$ cat config.mk
export PLATFORM = asap7
export DESIGN_NAME = muldiv_sequencer
export DESIGN_NICKNAME = d
export VERILOG_FILES = /design/src/rtl/muldiv_pkg.sv /design/src/rtl/muldiv_iter.sv /design/src/rtl/muldiv_sequencer.sv
export SDC_FILE = /design/constraint.sdc
export NUM_CORES = 1
export LEC_CHECK = 0
export ABC_AREA = 1
export BUFFER_PORTS_ARGS = -buffer_cell BUFx2_ASAP7_75t_R
export CAP_MARGIN = 20
export CORE_AREA = 1 1 23.6 26
export CORNER = BC
export CTS_CLUSTER_DIAMETER = 40
export DETAILED_ROUTE_END_ITERATION = 10
export DIE_AREA = 0 0 24.6 27
export PLACE_DENSITY_LB_ADDON = 0.25
export SYNTH_ARGS = -nofsm -noshare
export SYNTH_HDL_FRONTEND = slang
export SYNTH_SLANG_ARGS = --single-unit
$ cat constraint.sdc
# times in ps, capacitances in fF
create_clock -name clk -period 844 [get_ports clk]
set_input_delay 42.2 -clock clk [delete_from_list [all_inputs] [get_ports clk]]
set_output_delay 42.2 -clock clk [all_outputs]
set_load 1 [all_outputs]
$ cat src/rtl/muldiv_pkg.sv
// Shared definitions for the multiply/divide sequencer: state encoding,
// operation codes and the default iteration count.
package muldiv_pkg;

    localparam int DEFAULT_ITERS = 32;

    localparam logic OP_MULT = 1'b0;
    localparam logic OP_DIV  = 1'b1;

    typedef enum logic [2:0] {
        ST_IDLE,
        ST_LOAD,
        ST_RUN,
        ST_FIX,
        ST_DONE
    } state_t;

endpackage

$ cat src/rtl/muldiv_iter.sv
// One combinational iteration of the magnitude datapath.
// MULT: shift-add step on {hi, lo}, lo holding the remaining multiplier bits.
// DIV : restoring step; {hi, lo} shifts left, hi is the partial remainder,
//       quotient bits enter lo from the right.
module muldiv_iter #(
    parameter int WIDTH = 32
) (
    input  logic             op_div,
    input  logic [WIDTH-1:0] hi,
    input  logic [WIDTH-1:0] lo,
    input  logic [WIDTH-1:0] operand,
    output logic [WIDTH-1:0] hi_nxt,
    output logic [WIDTH-1:0] lo_nxt
);

    logic [WIDTH:0]   sum;
    logic [WIDTH-1:0] sh_lo;
    logic             ge;

    // The shifted remainder is {hi[WIDTH-1], sh_lo}; when its top bit is set it
    // always exceeds the divisor, and the true difference then fits WIDTH bits.
    assign sum   = {1'b0, hi} + (lo[0] ? {1'b0, operand} : '0);
    assign sh_lo = {hi[WIDTH-2:0], lo[WIDTH-1]};
    assign ge    = hi[WIDTH-1] | (sh_lo >= operand);

    // Select the shift-add or restore-subtract result.
    always_comb begin
        hi_nxt = sum[WIDTH:1];
        lo_nxt = {sum[0], lo[WIDTH-1:1]};
        if (op_div) begin
            hi_nxt = ge ? (sh_lo - operand) : sh_lo;
            lo_nxt = {lo[WIDTH-2:0], ge};
        end
    end

endmodule

$ cat src/rtl/muldiv_sequencer.sv
// Iterative signed multiply/divide sequencer producing HI/LO results.
//
//   state   | meaning
//   --------+-------------------------------------------------------------
//   IDLE    | waiting for start; operands captured on start
//   LOAD    | magnitudes loaded into accumulators, counter cleared
//   RUN     | one datapath iteration per cycle, WIDTH cycles
//   FIX     | sign correction, hi_out/lo_out registered (skipped on div/0)
//   DONE    | one-cycle completion pulse with write strobes
//
// Divide-by-zero passes LOAD -> FIX -> DONE without iterating, so its done
// pulse lands two edges after the start edge and results are left untouched.
module muldiv_sequencer
    import muldiv_pkg::*;
#(
    parameter int WIDTH = DEFAULT_ITERS
) (
    input  logic             clk,
    input  logic             reset_in,
    input  logic             start,
    input  logic             op_div,
    input  logic [WIDTH-1:0] a_in,
    input  logic [WIDTH-1:0] b_in,
    output logic             busy,
    output logic             done,
    output logic             div_zero,
    output logic [WIDTH-1:0] hi_out,
    output logic [WIDTH-1:0] lo_out,
    output logic             HI_reg_w,
    output logic             LO_reg_w
);

    localparam int CNT_W = $clog2(WIDTH + 1);
    localparam logic [CNT_W-1:0] LAST_ITER = CNT_W'(WIDTH - 1);

    state_t             state_q, state_d;
    logic [CNT_W-1:0]   cnt_q;
    logic [WIDTH-1:0]   a_q, b_q, hi_acc, lo_acc;
    logic [WIDTH-1:0]   a_mag, b_mag, hi_nxt, lo_nxt;
    logic [WIDTH-1:0]   quo_fix, rem_fix;
    logic [2*WIDTH-1:0] prod_fix;
    logic               op_q, dz_q, div_by_zero, neg_res;

    assign a_mag       = a_q[WIDTH-1] ? -a_q : a_q;
    assign b_mag       = b_q[WIDTH-1] ? -b_q : b_q;
    assign div_by_zero = (op_q == OP_DIV) && (b_q == '0);
    assign neg_res     = a_q[WIDTH-1] ^ b_q[WIDTH-1];
    assign prod_fix    = neg_res ? -{hi_acc, lo_acc} : {hi_acc, lo_acc};
    assign quo_fix     = neg_res ? -lo_acc : lo_acc;
    assign rem_fix     = a_q[WIDTH-1] ? -hi_acc : hi_acc;

    muldiv_iter #(.WIDTH(WIDTH)) u_iter (
        .op_div  (op_q),
        .hi      (hi_acc),
        .lo      (lo_acc),
        .operand (op_q == OP_DIV ? b_mag : a_mag),
        .hi_nxt  (hi_nxt),
        .lo_nxt  (lo_nxt)
    );

    // State register.
    always_ff @(posedge clk) begin
        if (reset_in) state_q <= ST_IDLE;
        else          state_q <= state_d;
    end

    // Next-state and Moore outputs; strobes exist only in DONE.
    always_comb begin
        state_d  = state_q;
        busy     = 1'b1;
        done     = 1'b0;
        div_zero = 1'b0;
        HI_reg_w = 1'b0;
        LO_reg_w = 1'b0;
        case (state_q)
            ST_IDLE: begin
                busy = 1'b0;
                if (start) state_d = ST_LOAD;
            end
            ST_LOAD: state_d = div_by_zero ? ST_FIX : ST_RUN;
            ST_RUN:  if (cnt_q == LAST_ITER) state_d = ST_FIX;
            ST_FIX:  state_d = ST_DONE;
            ST_DONE: begin
                done     = 1'b1;
                div_zero = dz_q;
                HI_reg_w = !dz_q;
                LO_reg_w = !dz_q;
                state_d  = ST_IDLE;
            end
            default: state_d = ST_IDLE;
        endcase
    end

    // Operand capture, iteration datapath, counter and result registers.
    always_ff @(posedge clk) begin
        if (reset_in) begin
            cnt_q  <= '0;
            a_q    <= '0;
            b_q    <= '0;
            op_q   <= OP_MULT;
            dz_q   <= 1'b0;
            hi_acc <= '0;
            lo_acc <= '0;
            hi_out <= '0;
            lo_out <= '0;
        end else begin
            case (state_q)
                ST_IDLE: begin
                    if (start) begin
                        a_q  <= a_in;
                        b_q  <= b_in;
                        op_q <= op_div;
                        dz_q <= 1'b0;
                    end
                end
                ST_LOAD: begin
                    cnt_q  <= '0;
                    dz_q   <= div_by_zero;
                    hi_acc <= '0;
                    lo_acc <= (op_q == OP_DIV) ? a_mag : b_mag;
                end
                ST_RUN: begin
                    cnt_q  <= cnt_q + 1'b1;
                    hi_acc <= hi_nxt;
                    lo_acc <= lo_nxt;
                end
                ST_FIX: begin
                    if (!dz_q) begin
                        if (op_q == OP_DIV) begin
                            hi_out <= rem_fix;
                            lo_out <= quo_fix;
                        end else begin
                            hi_out <= prod_fix[2*WIDTH-1:WIDTH];
                            lo_out <= prod_fix[WIDTH-1:0];
                        end
                    end
                end
                default: ;
            endcase
        end
    end

endmodule

==> flow_metrics.tcl <==
set metrics [dict create \
    gr-total-overflow 0 \
    synthAdderAreaFrac_pct 0.461 \
    via_per_inst 8.06 \
    required_ps 895 \
    drv_slew 0 \
    wl_per_cell_microns 2.61 \
    synth_most_common_cell "NAND2x1" \
    nNetsFinal 3415 \
    crit_path_cell_trace "BUFx6f > NAND3x1 > AOI21x1 > INVx1 > AOI21x1 > NAND2x1 > NOR2x1 > NAND2x1 > NOR2x1 > NOR2x1 > BUFx3 > OAI21x1 > AOI21x1 > OAI21x1 > AOI21x1" \
    cts_max_level 1 \
    synth_ff_type "DFFHQNx1" \
    std_cell_rows 92 \
    r2r-start "op_q$_SDFFE_PP0P_" \
    synth_area_leaders "DFFHQNx1 16%, NAND2x1 13%, AOI21x1 11%, OAI21x1 10%, NOR2x1 8.2%" \
    grt_use_m3_pct 33.0 \
    final_area_sq_um 371 \
    syn_avg_cell_area_sq_um 0.108 \
    tns_ps 0 \
    crit_family "simple AND/OR/NAND/NOR gates" \
    hp-start "reset_in" \
    cts_made_buffers 13 \
    final_hold_viol_count 0 \
    routabilityCongestion 0.718 \
    critPathMostFrequentCell "AOI21x1" \
    cap_viol_max_count 0 \
    cts_buffer_depth 3 \
    fmax_ghz 1.75 \
    p_per_area_nw_per_um2 6220 \
    ctsResizeCount 0 \
    ys_seq_area_share_pct 16.4 \
    dp_cells 3446 \
    globalRoute.busiestLayer "M2" \
    vias 28491 \
    dpl-instance-area_sq_um 361 \
    drive_above_1_share_pct 24.7 \
    yosysTopAreaCellShare_pct 16.4 \
    tritoncts "built" \
    synth_compound_area_share_pct 34.0 \
    grt_max_degree 142 \
    fp.dieH_microns 27 \
    start_util_pct 64.3 \
    crit_start "op_q$_SDFFE_PP0P_" \
    p_total_w 0.00231 \
    yosys-top-cells-count "535 x NAND2x1, 423 x INVx1, 339 x NOR2x1" \
    synth.net_count 3395 \
    synth_xor_area_share_pct 6.85 \
    ys_ff_latch 203 \
    outcome "finished, final reports clean" \
    ant_nets 0 \
    use_m2_pct 36.4 \
    fin_crit_sh_pct 67.6 \
    pin_count 137 \
    yosysWarnings 1 \
    cts.sinks 203 \
    path_buf_inv 3 \
    clk_pin_slew_ps 17 \
    dieArea_sq_um 664 \
    drcViolationCount 0 \
    cts_setup_buffers 0 \
    slowest_delay_ps 93 \
    synth_comb_area_leader "compound AO/OA/AOI/OAI gates" \
    skew_ps 5.89 \
    firstDrtPassIters 4 \
    final_cells 3535 \
    worstSetupPathType "reg -> reg" \
    worst_slew_pin_slew_ps 294 \
    finalSetupViolations 0 \
    portBuffers 136 \
    fin_crit_ps 571 \
    slowest_stage "NAND3x1" \
    rsz0062_at_grt "false" \
    netlist_area_sq_um 360 \
    cp-end-kind "register" \
    hold_buffers 65 \
    die_w_microns 24.6 \
    postSynth.asyncResetShare_pct 0 \
    relSlewSlack_pct 8.11 \
    use_m4_pct 4.23 \
    hp-class "in -> reg" \
    final_util_pct 66.2 \
    cp.arrival_ps 621 \
    area_growth_syn_to_layout_pct 2.96 \
    worst-path-max-fanout 88 \
    synth.largest_area_cell "DFFHQNx1" \
    routed_wl_mm 9.22 \
    syn_inst 3324 \
    dp_hpwl_mm 7.64 \
    vdd_drop_max_mv 2.49 \
    diodes 0 \
    root_buffer "BUFx8" \
    ys_types 43 \
    core_area_sq_um 561 \
    drtIter0Drc 491 \
    startpoint_type "register" \
    grt_first_pass_wirelength_mm 13.8 \
    leakagePower_nw 252 \
    synth-simple-area-share_pct 32.1 \
    grt_pass1_vias 25510 \
    clkLatencyLatePin_ps 67 \
    track_usage_pct 16.3 \
    filler_cell_count 3058 \
]
kinds of logic (layout without fill, tap and decap cells):
kind of cell | count (synthesis) | after routing
compound gates | 1101 | 1101
xor+xnor | 154 | 154
fa+ha+maj | 11 | 11
simple gates | 1207 | 1207
buf+inv | 648 | 675
flops | 203 | 203
power breakdown:
group,internal [W],switching [W]
combinational,0.000610,0.000881
clock,0.000159,0.000141
sequential,0.000433,0.0000832
total,0.00120,0.00111
metal layers:
layer  share of wire [%]  wire length (microns)  vias up
M1                     -                      -    10891
M2                    35                   3200    15415
M3                    48                   4410     1939
M4                    12                   1070      216
M5                   4.9                    456       16
M6                  0.12                     11       14
M7                  0.80                     74        -
final cells by class:
class	count	area [sq um]	area share [%]
Multi-Input combinational cell	2473	265	71.4
Clock inverter	4	0.510	0.138
Timing Repair Buffer	219	17.2	4.62
Sequential cell	203	59.2	16.0
Inverter	434	19.2	5.17
Clock buffer	18	4.67	1.26
Tap cell	184	5.37	1.45
stage by stage:
step | setup WS [ps] | hold slack [ps]
after floorplan | 403 | 37.1
after global placement | 259 | 37.8
after detailed placement | 248 | 39.0
after CTS | 240 | 4.64
after global routing | 275 | 5.15
final | 273 | 7.04
worst paths after layout:
check | endpoint | slack [ps] | depth (start not counted)
worst max-delay path | hi_acc[4]$_SDFFE_PP0P_ | 273 | 15
worst min-delay path | cnt_q[5]$_SDFFE_PP0P_ | 7 | 2
worst max register to register | hi_acc[4]$_SDFFE_PP0P_ | 273 | 15
worst min register to register | cnt_q[4]$_SDFFE_PP0P_ | 40 | 1
cells in the final DEF, fill, tap and decap left out, types with 29 or more instances in the layout:
| cell type | instances |
|---|---|
| AND2x2 | 61 |
| OAI21x1 | 310 |
| NAND3x1 | 60 |
| NOR2x1 | 338 |
| BUFx2 | 203 |
| XOR2x2 | 144 |
| NAND2x2 | 29 |
| INVx1 | 421 |
| AO21x1 | 123 |
| AOI21x1 | 338 |
| OA21x2 | 215 |
| NAND2x1 | 534 |
| DFFHQNx1 | 201 |
| AND3x1 | 69 |
| OA211x2 | 75 |
| NOR3x1 | 32 |
state kept, by name, summed over array words and instances, names as in the netlist, 3 cells and up:
signal / flops
a_q: 32
b_q: 32
hi_acc: 32
hi_out: 32
lo_acc: 32
lo_out: 32
cnt_q: 6
state_q: 3
(Power assumes the default switching activity.)
